==> config.mk <==
export PLATFORM = asap7
export DESIGN_NAME = load_store_unit
export DESIGN_NICKNAME = d
export VERILOG_FILES = /design/src/rtl/load_store_unit.sv
export SDC_FILE = /design/constraint.sdc
export NUM_CORES = 1
export LEC_CHECK = 0
export BUFFER_PORTS_ARGS = -buffer_cell BUFx2_ASAP7_75t_R
export CELL_PAD_IN_SITES_DETAIL_PLACEMENT = 0
export CELL_PAD_IN_SITES_GLOBAL_PLACEMENT = 1
export CORE_MARGIN = 1.2
export CORE_UTILIZATION = 45
export CORNER = TC
export DETAILED_ROUTE_END_ITERATION = 8
export PLACE_DENSITY_LB_ADDON = 0.1
export SETUP_SLACK_MARGIN = 5.0
export SLEW_MARGIN = 40
export SYNTH_ARGS = -nofsm -noshare
export SYNTH_HDL_FRONTEND = slang
export SYNTH_SLANG_ARGS = --single-unit
==> constraint.sdc <==
# times in ps, capacitances in fF
create_clock -name iwClk -period 1040 [get_ports iwClk]
set_clock_uncertainty 15 [all_clocks]
set_input_delay 208 -clock iwClk [delete_from_list [all_inputs] [get_ports iwClk]]
set_output_delay 208 -clock iwClk [all_outputs]
set_load 0.5 [all_outputs]
==> src/rtl/load_store_unit.sv <==
// Load/store initiator for the byte-lane memory port: one request at a time,
// word-aligned beats with byte strobes, split across word boundaries, extended load results.
module load_store_unit #(
  parameter int unsigned       ADDR_W    = 32,
  parameter logic [ADDR_W-1:0] LAST_ADDR = ADDR_W'(32'h1FC)
) (
  input  logic              iwClk,
  input  logic              iwRst,
  input  logic              iwReqValid,
  output logic              owReqReady,
  input  logic              iwReqWrite,
  input  logic [1:0]        iwReqSize,
  input  logic              iwReqSigned,
  input  logic [ADDR_W-1:0] iwReqAddr,
  input  logic [31:0]       iwReqData,
  output logic              owRespValid,
  input  logic              iwRespReady,
  output logic [31:0]       owRespData,
  output logic              owRespErr,
  output logic [ADDR_W-1:0] owMemAddr,
  output logic [31:0]       owMemWriteData,
  output logic [3:0]        owMemWstrb,
  input  logic [31:0]       iwMemReadData
);

  localparam int unsigned       AW1       = ADDR_W + 1;
  localparam logic [ADDR_W:0]   LAST_BYTE = AW1'(LAST_ADDR) + AW1'(3);

  typedef enum logic [1:0] {S_IDLE, S_BEAT0, S_BEAT1, S_RESP} state_e;

  state_e              state_q, state_d;
  logic                req_ready_q, req_ready_d;
  logic                resp_valid_q, resp_valid_d;
  logic [31:0]         resp_data_q, resp_data_d;
  logic                resp_err_q, resp_err_d;
  logic [ADDR_W-1:0]   mem_addr_q, mem_addr_d;
  logic [31:0]         mem_wdata_q, mem_wdata_d;
  logic [3:0]          mem_wstrb_q, mem_wstrb_d;
  logic [31:0]         gather_q, gather_d;
  logic                write_q, write_d;
  logic [1:0]          size_q, size_d;
  logic                signed_q, signed_d;
  logic [1:0]          off_q, off_d;
  logic                split_q, split_d;
  logic [3:0]          mask_q, mask_d;
  logic [31:0]         data_q, data_d;

  logic [2:0]          req_bytes;
  logic [3:0]          req_mask;
  logic [ADDR_W:0]     req_end;
  logic                req_err;
  logic                req_split;
  logic                accept;
  logic [2:0]          hi_off;

  function automatic logic [31:0] extend_load(input logic [31:0] g, input logic [1:0] sz,
                                              input logic sg);
    case (sz)
      2'd0:    extend_load = {{24{sg & g[7]}}, g[7:0]};
      2'd1:    extend_load = {{16{sg & g[15]}}, g[15:0]};
      default: extend_load = g;
    endcase
  endfunction

  // Request decode: byte count, lane mask, range check (widened so a wrap exceeds LAST_BYTE)
  always_comb begin
    req_bytes = 3'd4;
    req_mask  = 4'b1111;
    case (iwReqSize)
      2'd0:    begin req_bytes = 3'd1; req_mask = 4'b0001; end
      2'd1:    begin req_bytes = 3'd2; req_mask = 4'b0011; end
      default: begin req_bytes = 3'd4; req_mask = 4'b1111; end
    endcase
    req_end   = {1'b0, iwReqAddr} + AW1'(req_bytes) - AW1'(1);
    req_err   = (iwReqSize == 2'd3) || (req_end > LAST_BYTE);
    req_split = ({1'b0, iwReqAddr[1:0]} + req_bytes) > 3'd4;
  end

  assign accept = iwReqValid & req_ready_q;
  assign hi_off = 3'd4 - {1'b0, off_q};

  always_comb begin
    state_d      = state_q;
    resp_valid_d = resp_valid_q;
    resp_data_d  = resp_data_q;
    resp_err_d   = resp_err_q;
    mem_addr_d   = mem_addr_q;
    mem_wdata_d  = mem_wdata_q;
    mem_wstrb_d  = 4'b0000;
    gather_d     = gather_q;
    write_d      = write_q;
    size_d       = size_q;
    signed_d     = signed_q;
    off_d        = off_q;
    split_d      = split_q;
    mask_d       = mask_q;
    data_d       = data_q;

    case (state_q)
      S_IDLE: begin
        if (accept) begin
          write_d  = iwReqWrite;
          size_d   = iwReqSize;
          signed_d = iwReqSigned;
          off_d    = iwReqAddr[1:0];
          split_d  = req_split;
          mask_d   = req_mask;
          data_d   = iwReqData;
          if (req_err) begin
            state_d      = S_RESP;
            resp_valid_d = 1'b1;
            resp_err_d   = 1'b1;
            resp_data_d  = '0;
          end else begin
            state_d    = S_BEAT0;
            resp_err_d = 1'b0;
            gather_d   = '0;
            mem_addr_d = {iwReqAddr[ADDR_W-1:2], 2'b00};
            if (iwReqWrite) begin
              mem_wstrb_d = req_mask << iwReqAddr[1:0];
              mem_wdata_d = iwReqData << {iwReqAddr[1:0], 3'b000};
            end
          end
        end
      end
      S_BEAT0: begin
        if (!write_q) begin
          gather_d = iwMemReadData >> {off_q, 3'b000};
        end
        if (split_q) begin
          state_d    = S_BEAT1;
          mem_addr_d = mem_addr_q + ADDR_W'(4);
          if (write_q) begin
            mem_wstrb_d = mask_q >> hi_off;
            mem_wdata_d = data_q >> {hi_off, 3'b000};
          end
        end else begin
          state_d      = S_RESP;
          resp_valid_d = 1'b1;
          resp_data_d  = write_q ? 32'd0 : extend_load(gather_d, size_q, signed_q);
        end
      end
      S_BEAT1: begin
        if (!write_q) begin
          gather_d = gather_q | (iwMemReadData << {hi_off, 3'b000});
        end
        state_d      = S_RESP;
        resp_valid_d = 1'b1;
        resp_data_d  = write_q ? 32'd0 : extend_load(gather_d, size_q, signed_q);
      end
      S_RESP: begin
        if (iwRespReady) begin
          state_d      = S_IDLE;
          resp_valid_d = 1'b0;
        end
      end
      default: state_d = S_IDLE;
    endcase

    // One idle turnaround cycle after a response before the next request is taken
    req_ready_d = (state_q == S_IDLE) && (state_d == S_IDLE);
  end

  always_ff @(posedge iwClk or posedge iwRst) begin
    if (iwRst) begin
      state_q      <= S_IDLE;
      req_ready_q  <= 1'b1;
      resp_valid_q <= 1'b0;
      resp_data_q  <= '0;
      resp_err_q   <= 1'b0;
      mem_addr_q   <= '0;
      mem_wdata_q  <= '0;
      mem_wstrb_q  <= '0;
      gather_q     <= '0;
      write_q      <= 1'b0;
      size_q       <= '0;
      signed_q     <= 1'b0;
      off_q        <= '0;
      split_q      <= 1'b0;
      mask_q       <= '0;
      data_q       <= '0;
    end else begin
      state_q      <= state_d;
      req_ready_q  <= req_ready_d;
      resp_valid_q <= resp_valid_d;
      resp_data_q  <= resp_data_d;
      resp_err_q   <= resp_err_d;
      mem_addr_q   <= mem_addr_d;
      mem_wdata_q  <= mem_wdata_d;
      mem_wstrb_q  <= mem_wstrb_d;
      gather_q     <= gather_d;
      write_q      <= write_d;
      size_q       <= size_d;
      signed_q     <= signed_d;
      off_q        <= off_d;
      split_q      <= split_d;
      mask_q       <= mask_d;
      data_q       <= data_d;
    end
  end

  assign owReqReady     = req_ready_q;
  assign owRespValid    = resp_valid_q;
  assign owRespData     = resp_data_q;
  assign owRespErr      = resp_err_q;
  assign owMemAddr      = mem_addr_q;
  assign owMemWriteData = mem_wdata_q;
  assign owMemWstrb     = mem_wstrb_q;

endmodule

==> reports/metrics.yaml, run 1 <==
run_status:
  run_status: "completed"
floorplan:
  io_pins: 207
  row_count: 78
  coreArea_um2: 445.8
  dieWidth_um: 23.62
  dieArea_um2: 558.0
  initial_core_util_pct: 45.47
  die_y_um: 23.62
critical_path:
  crit_fanout: 25
  r2r_setup_slack_ps: 463
  worstSetupPathType: "in2reg"
  crit_slowest_cell: "AO31x2"
  r2r-end: "owRespData[16]"
  r2r_start: "off_q[1]"
  crit_buf_inv: 2
  path_delay_family: "simple AND/OR/NAND/NOR gates"
  r2r_cells: 11
  crit_top_cell: "OR4x1"
  worst_path_largest_cell_delay_ps: 71
  cp.required_ps: 1089
  endpoint_kind: "flip-flop"
  start_kind: "input port"
  arrival_ps: 753
  crit_path_cell_trace: "BUFx2 > OR4x1 > OR4x1 > AO32x1 > AO21x1 > XNOR2x2 > AND5x1 > AND5x2 > AO31x2 > NAND3x2 > BUFx12 > AOI22x1"
route:
  wl_m3_um: 2859
  postRouteAntennaNets: 0
  drtIter0Drc: 440
  wirelength_m2_um: 2308
  dr.pass1.iters: 5
  wl_m4_um: 628
  post_drt_wl_per_cell_um: 2.867
  viasPerCell: 8.281
  drc: 0
  top_layer: "M5"
  vias: 17240
  drt-total-wl_um: 5969
sta:
  rsz0062_at_grt: "no"
  tightestPinTransition_ps: 186.7
  fin_tns_setup_ps: 0
  fin_crit_sh_pct: 67.66
  drv_slew: 0
  slew_headroom_pct: 41.65
  setup_viol_count_final: 0
  fin_crit_ps: 703.7
  fmaxAchievable_ghz: 1.421
  hold_violations: 0
clocking:
  h-tree-depth: 4
  cts-root-buf: "BUFx4"
  clkTransAtPathRegs_ps: 18
  clock_sinks: 167
  cts_tree: "built"
  clockBufferDepth: 2
  ctsHoldBuffers: 0
  cts_made_buffers: 17
  cts_resized: 0
  clk_latency_ps: 92
  cts_setup_buffers: 0
finish:
  fin_nets: 2017
  drive_above_1_share_pct: 34.68
  fillers: 2522
  n_antenna_cell: 0
  final_area_um2: 230.9
  syn2layout_area_growth_pct: 13.91
  layout_common_cells: "BUFx2 (204), INVx1 (195), DFFASRHQNx1 (167), TIEHIx1 (167), AO21x1 (164)"
  final_common_cell: "BUFx2"
placement:
  port_buffers: 204
  detailed_place_hpwl_um: 4391
  dpl-instance-area_um2: 223.0
  finalWeightedCongestion: 0.5999
synth:
  ys.flop_type: "DFFASRHQNx1"
  yosys.area.top_type_share_pct: 31.23
  yosysTopAreaCell: "DFFASRHQNx1"
  synthArstFlopShare_pct: 100.0
  synthDistinctLibCells: 48
  synth_seq_cells: 167
  yosys_warnings: 1
  synthTopCellsByArea: "DFFASRHQNx1 (31%), AO21x1 (7.1%), OA21x2 (6.3%)"
  syn_area_um2: 202.7
  synth.avg_cell_area_um2: 0.1249
  yosysSeqAreaShare_pct: 31.23
  synth_cells: 1623
min_path:
  min_path_type: "reg2reg"
  hold_depth: 1
  min_from: "gather_q[6]"
  min_to: "gather_q[6]"
global_routing:
  grt_max_degree: 63
  grt_pass1_wl_um: 8843
  gr-total-overflow: 0
  track_usage_pct: 12.63
  grt_pass1_vias: 15070
power_and_ir_drop:
  powerDensity_nw_per_um2: 6147
  p_leak_uw: 0.1641
  vdd_drop_max_uv: 2394
flow_run:
  max-cap-violations: 0
[final cells by class]
type / instances / area, µm² / share of cell area, %
clock buffers: 21 / 4.097 / 1.774
clock inverters: 11 / 2.274 / 0.9850
inverters: 198 / 8.733 / 3.782
multi-input cells: 1127 / 120.9 / 52.37
flip-flops and latches: 167 / 63.31 / 27.42
well taps: 156 / 4.549 / 1.970
tie cells: 169 / 7.392 / 3.201
repair buffers: 233 / 19.62 / 8.499
[Yosys cell counts (all sizes together) (9+ instances only)]
library cell and number:
XOR2 9, AND5 10, NOR2 31, AO221 34, AND2 126, OAI22 23
XNOR2 22, OA21 125, BUF 129, NAND2 100, AOI22 26, AO21 164
DFFASRHQN 167, OAI21 35, AO22 31, OA211 45, INV 198, AND3 56
OR4 25, AOI21 83, OR2 31, AND4 15, OR3 43, AO32 40
AO222 13
[stage by stage]
stage	worst slack (ps)	total power (µW)	cells	hold slack (ps)	util, %
after global routing	335.4	1475	2082	42.41	51.80
after CTS	358.9	1412	2076	40.82	51.44
after floorplan	182.2	1082	1790	39.58	-
after detailed placement	263.9	1238	2044	41.33	50.01
final	336.3	1419	2082	40.48	51.80
after global placement	252.7	1227	2035	40.84	49.58
[flip-flops by register name, summed over array words and instances (netlist names)]
register and count:
gather_q 32, owMemAddr 30, owMemWstrb 4, off_q 2
state_q 2, owRespValid 1, owRespData 32, mask_q 1
owMemWriteData 32, split_q 1, write_q 1, owRespErr 1
data_q 24, owReqReady 1, size_q 2, signed_q 1
[report_power, final]
part	internal (µW)	total [µW]	switching, µW	leakage (µW)
combinational	397	831	434	0.127
clock	88.4	174	85.5	0.00765
sequential	322	414	92.2	0.0292
total	807	1420	612	0.164
[per-layer routing]
layer / vias up / global-route usage (%)
M2: 9682 / 30.34
M1: 6180 / -
M4: 150 / 3.877
M6: 0 / 0
M7: - / 0
M5: 0 / 2.978
M3: 1230 / 24.66
[kinds of logic (layout without fill, tap and decap cells)]
family,after synthesis,count (layout),share of synthesized area [%]
AO/OA/AOI/OAI,644,644,36.54
XOR/XNOR,31,31,2.460
buffers and inverters,327,463,9.070
flip-flops,167,167,31.23
other,2,169,0.04316
AND/OR/NAND/NOR,452,452,20.66
[how the worst max path moves through the flow]
| stage | startpoint | to | slack [ps] | depth (start not counted) |
|---|---|---|---|---|
| 3_5_place_dp | iwReqAddr[8] | owMemWriteData[25] | 264 | 11 |
| 4_1_cts | iwReqAddr[8] | owMemWriteData[30] | 359 | 11 |
| 5_1_grt | iwReqAddr[8] | owMemWriteData[17] | 335 | 12 |
| 6_report | iwReqAddr[8] | owMemWriteData[17] | 336 | 12 |
| 2_1_floorplan | iwRst | owReqReady | 182 | 1 |
| 3_3_place_gp | iwReqAddr[8] | owMemWriteData[24] | 253 | 11 |
(Power assumes the default switching activity.)
==> inputs of run 2 (changes only) <==
==> constraint.sdc (replaced) <==
# times in ps, capacitances in fF
create_clock -name iwClk -period 700 [get_ports iwClk]
set_clock_uncertainty 15 [all_clocks]
set_input_delay 140 -clock iwClk [delete_from_list [all_inputs] [get_ports iwClk]]
set_output_delay 140 -clock iwClk [all_outputs]
set_load 0.5 [all_outputs]
==> run 2 against run 1 <==
Against the previous run: hold slack lost 4.5 ps; cell count up 0.29%; critical path depth unchanged.
==> reports/metrics.yaml, run 2 (same netlist as run 1, synthesis figures left out) <==
critical_path:
  worstSetupPathType: "in2reg"
  r2r_cells: 10  # -1
  crit_fanout: 42  # +68%
  worst_path_largest_cell_delay_ps: 55  # -16 ps
  r2r_start: "owMemAddr[2]"
  endpoint_kind: "flip-flop"
  start_kind: "input port"
  cp.required_ps: 763  # -326 ps
  startpoint: "iwReqAddr[8]"
  crit_slowest_cell: "OR4x1"
  arrival_ps: 641  # -111 ps
  crit_path_cell_trace: "BUFx2 > OR4x1 > OR4x1 > AO32x1 > AO21x1 > XNOR2x2 > AND5x1 > AND5x2 > AO31x2 > BUFx6f > NAND2x1 > AO32x1"
run_status:
  run_status: "completed"
clocking:
  cts_tree: "built"
  clock_sinks: 167  # unchanged
  clk_latency_ps: 95  # +2 ps
  cts_made_buffers: 17  # unchanged
  clockBufferDepth: 2  # unchanged
  ctsHoldBuffers: 0  # unchanged
  cts_setup_buffers: 0  # unchanged
  h-tree-depth: 4  # unchanged
  clkTransAtPathRegs_ps: 20  # +2 ps
  cts_resized: 0  # unchanged
  cts-root-buf: "BUFx4"
sta:
  fin_crit_sh_pct: 82.65
  rsz0062_at_grt: "no"
  setup_viol_count_final: 0  # unchanged
  drv_slew: 0  # unchanged
  hold_violations: 0  # unchanged
  tightestPinTransition_ps: 201.3  # +14.59 ps
  fin_tns_setup_ps: 0  # unchanged
  fin_crit_ps: 578.6
  fmaxAchievable_ghz: 1.728
  slew_headroom_pct: 37.09  # -4.6 points
route:
  vias: 17320  # +0.45%
  drc: 0  # unchanged
  drt-total-wl_um: 5935  # -0.57%
  dr.pass1.iters: 5  # unchanged
  postRouteAntennaNets: 0  # unchanged
  drtIter0Drc: 554  # +26%
  viasPerCell: 8.295  # +0.16%
  post_drt_wl_per_cell_um: 2.842  # -0.86%
global_routing:
  track_usage_pct: 12.53  # -0.093 points
  grt_pass1_wl_um: 8784  # -0.67%
  grt_max_degree: 63  # unchanged
  grt_pass1_vias: 14830  # -1.6%
  gr-total-overflow: 0  # unchanged
min_path:
  min_path_type: "in2async"
finish:
  fillers: 2553  # +1.2%
  layout_common_cells: "BUFx2 (204), INVx1 (196), DFFASRHQNx1 (167), TIEHIx1 (167), AO21x1 (163)"
  syn2layout_area_growth_pct: 13.57
  fin_nets: 2023  # +0.30%
  drive_above_1_share_pct: 34.89  # +0.20 points
  n_antenna_cell: 0  # unchanged
  final_area_um2: 230.2  # -0.30%
  final_common_cell: "BUFx2"
placement:
  dpl-instance-area_um2: 223.1  # about the same
  detailed_place_hpwl_um: 4383  # -0.20%
  finalWeightedCongestion: 0.6031  # +0.53%
  port_buffers: 204  # unchanged
floorplan:
  dieWidth_um: 23.62  # unchanged
  initial_core_util_pct: 45.47  # unchanged
  dieArea_um2: 558.0  # unchanged
  io_pins: 207  # unchanged
  die_y_um: 23.62  # unchanged
  row_count: 78  # unchanged
  coreArea_um2: 445.8  # unchanged
power_and_ir_drop:
  powerDensity_nw_per_um2: 9103  # +48%
  p_leak_uw: 0.1631  # -0.63%
  vdd_drop_max_uv: 2979  # +24%
  finalPower_uw: 2096  # +48%
flow_run:
  max-cap-violations: 0  # unchanged
run 2: report_power, final:
group | switching, µW | internal (µW)
clock | 126 | 122
combinational | 651 | 587
sequential | 131 | 478
run 2: cell type report:
type	instances	area [µm²]	area share [%]
tie cells	169	7.392	3.211
well taps	156	4.549	1.976
inverters	198	8.719	3.787
flip-flops and latches	167	63.31	27.50
clock inverters	13	1.939	0.8423
clock buffers	19	3.747	1.628
repair buffers	239	19.62	8.524
multi-input cells	1127	120.9	52.53
run 2: path summary, 6_finish.rpt:
check / endpoint / slack [ps]
max in group asynchronous: owMemWriteData[5] / 436
hold / removal: gather_q[17] / 36
setup reg to reg: owMemAddr[31] / 141
setup / recovery: owMemAddr[24] / 121
min in group iwClk: gather_q[0] / 41
hold reg to reg: gather_q[0] / 41
run 2: worst max-delay path, delay by kind of cell:
kind                      cells  cell delay (ps)
and+or+nand+nor               5              231
AOI/OAI and AO/OA             4              150
xor gates and xnor gates      1               28
buffers and inverters         2               71
run 2: metal layers:
metal / routed length [µm] / global-route usage (%) / up-vias
M7: 0 / 0 / -
M6: 0 / 0 / 0
M5: 166 / 2.749 / 2
M4: 680 / 4.477 / 147
M3: 2792 / 23.85 / 1246
M2: 2294 / 30.48 / 9732
M1: - / - / 6192
run 2: through the flow:
step / cells / hold WS, ps / worst slack (ps) / util (%)
after floorplan: 1790 / 39.58 / 107.2 / -
after global placement: 2046 / 40.82 / 45.17 / 49.84
after detailed placement: 2050 / 41.45 / 39.94 / 50.05
after CTS: 2082 / 33.16 / 131.4 / 51.32
after global routing: 2088 / 26.44 / 125.4 / 51.64
final: 2088 / 35.95 / 121.4 / 51.64
==> inputs of run 3 (changes only) <==
--- a/config.mk
+++ b/config.mk
@@ -5,6 +5,7 @@
 export SDC_FILE = /design/constraint.sdc
 export NUM_CORES = 1
 export LEC_CHECK = 0
+export ABC_AREA = 1
 export BUFFER_PORTS_ARGS = -buffer_cell BUFx2_ASAP7_75t_R
 export CELL_PAD_IN_SITES_DETAIL_PLACEMENT = 0
 export CELL_PAD_IN_SITES_GLOBAL_PLACEMENT = 1
==> constraint.sdc (replaced) <==
# times in ps, capacitances in fF
create_clock -name iwClk -period 535 [get_ports iwClk]
set_clock_uncertainty 15 [all_clocks]
set_input_delay 107 -clock iwClk [delete_from_list [all_inputs] [get_ports iwClk]]
set_output_delay 107 -clock iwClk [all_outputs]
set_load 0.5 [all_outputs]
==> run 3 against run 2 <==
Against the previous run: sequential power rose by 9.9%; wire length rose by 3.6%; clock power rose by 79%; combinational power rose by 58%; synthesized cell count rose by 14%; first-iteration DRC count fell by 36%; clock-buffer cell count rose by 4; global-route usage fell by 0.57 points; sequential share of layout area fell by 3.9 points; critical path type is now reg2reg.
==> reports/metrics.yaml, run 3 <==
sta:
  slew_headroom_pct: 40.96  # +3.9 points
  rsz0062_at_grt: "no"
  hold-worst-slack_ps: 5.890  # -30.06 ps
  fin_tns_setup_ps: 0  # unchanged
  tightestPinTransition_ps: 188.9  # -12.41 ps
  fin_crit_sh_pct: 95.53
  hold_violations: 0  # unchanged
  fmaxAchievable_ghz: 1.957
  fin_crit_ps: 511.1
  drv_slew: 0  # unchanged
  setup_viol_count_final: 0  # unchanged
floorplan:
  row_count: 82  # +5.1%
  coreArea_um2: 497.4  # +12%
  io_pins: 207  # unchanged
  die_y_um: 24.92  # +5.5%
  dieArea_um2: 621.2  # +11%
  dieWidth_um: 24.92  # +5.5%
  initial_core_util_pct: 45.90  # +0.43 points
finish:
  final_common_cell: "INVx1"
  syn2layout_area_growth_pct: 17.52
  n_antenna_cell: 0  # unchanged
  layout_common_cells: "INVx1 (249), AO21x1 (231), BUFx2 (204)"
  fin_nets: 2384  # +18%
  drive_above_1_share_pct: 30.22  # -4.7 points
  final_area_um2: 268.3  # +17%
power_and_ir_drop:
  p_leak_uw: 0.1984  # +22%
  p_int_uw: 1624  # +37%
  p_sw_uw: 1450  # +60%
  p_comb_share_pct: 63.8  # +4.7 points
  p_seq_share_pct: 21.7  # -7.4 points
  powerDensity_nw_per_um2: 11460  # +26%
  vdd_drop_max_uv: 5360  # +80%
  clockPowerShare_pct: 14.4  # +2.6 points
  swShare_pct: 47.15  # +3.8 points
  finalPower_uw: 3074  # +47%
route:
  drc: 0  # unchanged
  postRouteAntennaNets: 0  # unchanged
  wirelength_m2_um: 2373  # +3.4%
  post_drt_wl_per_cell_um: 2.503  # -12%
  wl_m4_um: 569  # -16%
  drtIter0Drc: 357  # -36%
  drt-total-wl_um: 6151  # +3.6%
  dr.pass1.iters: 4  # -1
  vias: 18400  # +6.2%
  wl_m3_um: 3000  # +7.4%
  viasPerCell: 7.487  # -9.7%
run_status:
  run_status: "completed"
clocking:
  clkTransAtPathRegs_ps: 14  # -5 ps
  cts_made_buffers: 17  # unchanged
  clock_sinks: 167  # unchanged
  h-tree-depth: 4  # unchanged
  cts_tree: "built"
  cts-root-buf: "BUFx8"
  ctsHoldBuffers: 0  # unchanged
  cts_resized: 0  # unchanged
  clk_latency_ps: 89  # -5 ps
  clockBufferDepth: 2  # unchanged
  cts_setup_buffers: 0  # unchanged
synth:
  synthSimpleGateAreaFrac_pct: 27.17  # +6.5 points
  syn_area_um2: 228.3  # +13%
  synthAdderAreaFrac_pct: 0  # unchanged
  yosys_warnings: 1  # unchanged
  synth_xor_area_share_pct: 4.835  # +2.4 points
  yosys.area.top_type_share_pct: 27.73  # -3.5 points
  synth_comb_area_leader: "compound AO/OA/AOI/OAI gates"
  yosysTopAreaCell: "DFFASRHQNx1"
  synthArstFlopShare_pct: 100.0  # unchanged
  synth-compound-area-share_pct: 29.68  # -6.9 points
  yosysSeqAreaShare_pct: 27.73  # -3.5 points
  synth_seq_cells: 167  # unchanged
  synth_cells: 1857  # +14%
  synth.avg_cell_area_um2: 0.1229  # -1.6%
  synthDistinctLibCells: 41  # -15%
  synth_most_common_cell: "INVx1"
  synthTopCellsByArea: "DFFASRHQNx1 (28%), AO21x1 (8.9%), OAI21x1 (7.2%)"
  synth_commonest_cells: "INVx1 (254), AO21x1 (231), DFFASRHQNx1 (167)"
  ys.flop_type: "DFFASRHQNx1"
global_routing:
  grt_pass1_wl_um: 9317  # +6.1%
  track_usage_pct: 11.96  # -0.57 points
  gr-total-overflow: 0  # unchanged
  grt_pass1_vias: 16630  # +12%
  grt_max_degree: 66  # +4.8%
critical_path:
  endpoint_kind: "flip-flop"
  start_kind: "flip-flop"
  arrival_ps: 553  # -89 ps
  cp.required_ps: 576  # -186 ps
  crit_fanout: 6  # -86%
  worstSetupPathType: "reg2reg"
placement:
  detailed_place_hpwl_um: 4665  # +6.4%
  finalWeightedCongestion: 0.5936  # -1.6%
  port_buffers: 204  # unchanged
  dpl-instance-area_um2: 259.8  # +16%
min_path:
  min_path_type: "in2async"
flow_run:
  max-cap-violations: 0  # unchanged
-- run 3: changes by cell type after synthesis, sizes merged, moves of 34 or more --
cell   delta
OR3      -34
AO21     +67
NAND3    +42
INV      +67
OA21     -85
NOR3     +34
OA211    -45
OAI21   +106
XOR2     +48
NOR2    +137
NAND2    +48
-- run 3: cell families (layout without fill, tap and decap cells) --
group | Yosys count | after routing
flops | 167 | 167
xor+xnor | 68 | 68
compound gates | 626 | 626
simple gates | 591 | 591
other cells | 2 | 169
buf+inv | 403 | 672
-- run 3: worst paths after layout --
check,from,endpoint,slack (ps),cells past startpoint
max in group asynchronous,iwRst,data_q[26],356,4
min in group iwClk,owMemAddr[25],owMemAddr[25],42,1
min reg2reg,owMemAddr[25],owMemAddr[25],42,1
max,owMemAddr[2],owMemAddr[28],24,17
max reg2reg,owMemAddr[2],owMemAddr[28],24,17
min,iwRst,owRespData[0],6,2
-- run 3: through the flow --
stage | setup slack (ps) | utilization, % | cells
CTS | 18.53 | 53.82 | 2455
detailed placement | -44.00 | 52.24 | 2423
global route | 5.163 | 53.95 | 2457
finish | 23.89 | 53.95 | 2457
global placement | -38.77 | 52.24 | 2423
floorplan | 9.793 | - | 2024
-- run 3: layout make-up --
cell class | instances | area [µm²]
Clock buffer | 23 | 6.503
Clock inverter | 9 | 1.341
Fill cell | 2884 | 229.1
Inverter | 265 | 11.93
Multi-Input combinational cell | 1285 | 140.8
Sequential cell | 167 | 63.31
Tap cell | 164 | 4.782
Tie cell | 169 | 7.392
Timing Repair Buffer | 375 | 32.22
-- run 3: power by group through the flow --
stage,logic [µW],clock network [µW],registers [µW]
2_1_floorplan,1610,0,662
3_3_place_gp,1940,0,674
3_5_place_dp,1960,0,676
4_1_cts,1960,449,669
5_1_grt,2050,461,677
6_report,1960,444,669
-- run 3: critical path: stages, from the launching register on --
cell,delay [ps]
DFFASRHQNx1,70
NOR2x1,23
AND2x2,27
NAND2x1,17
NOR2x1,19
NAND2x1,21
NOR2x1,19
NAND2x1,24
NOR2x1,28
NAND3x1,32
NOR3x1,43
NAND2x1,30
NOR2x1,17
AND2x2,28
NAND2x1,19
XOR2x2,27
OAI21x1,11
OAI21x1,11
-- run 3: layer usage --
metal / track usage [%] / up-vias
M7: 0 / -
M1: - / 6855
M4: 3.058 / 169
M6: 0 / 0
M3: 24.10 / 1124
M2: 27.98 / 10240
M5: 3.269 / 4
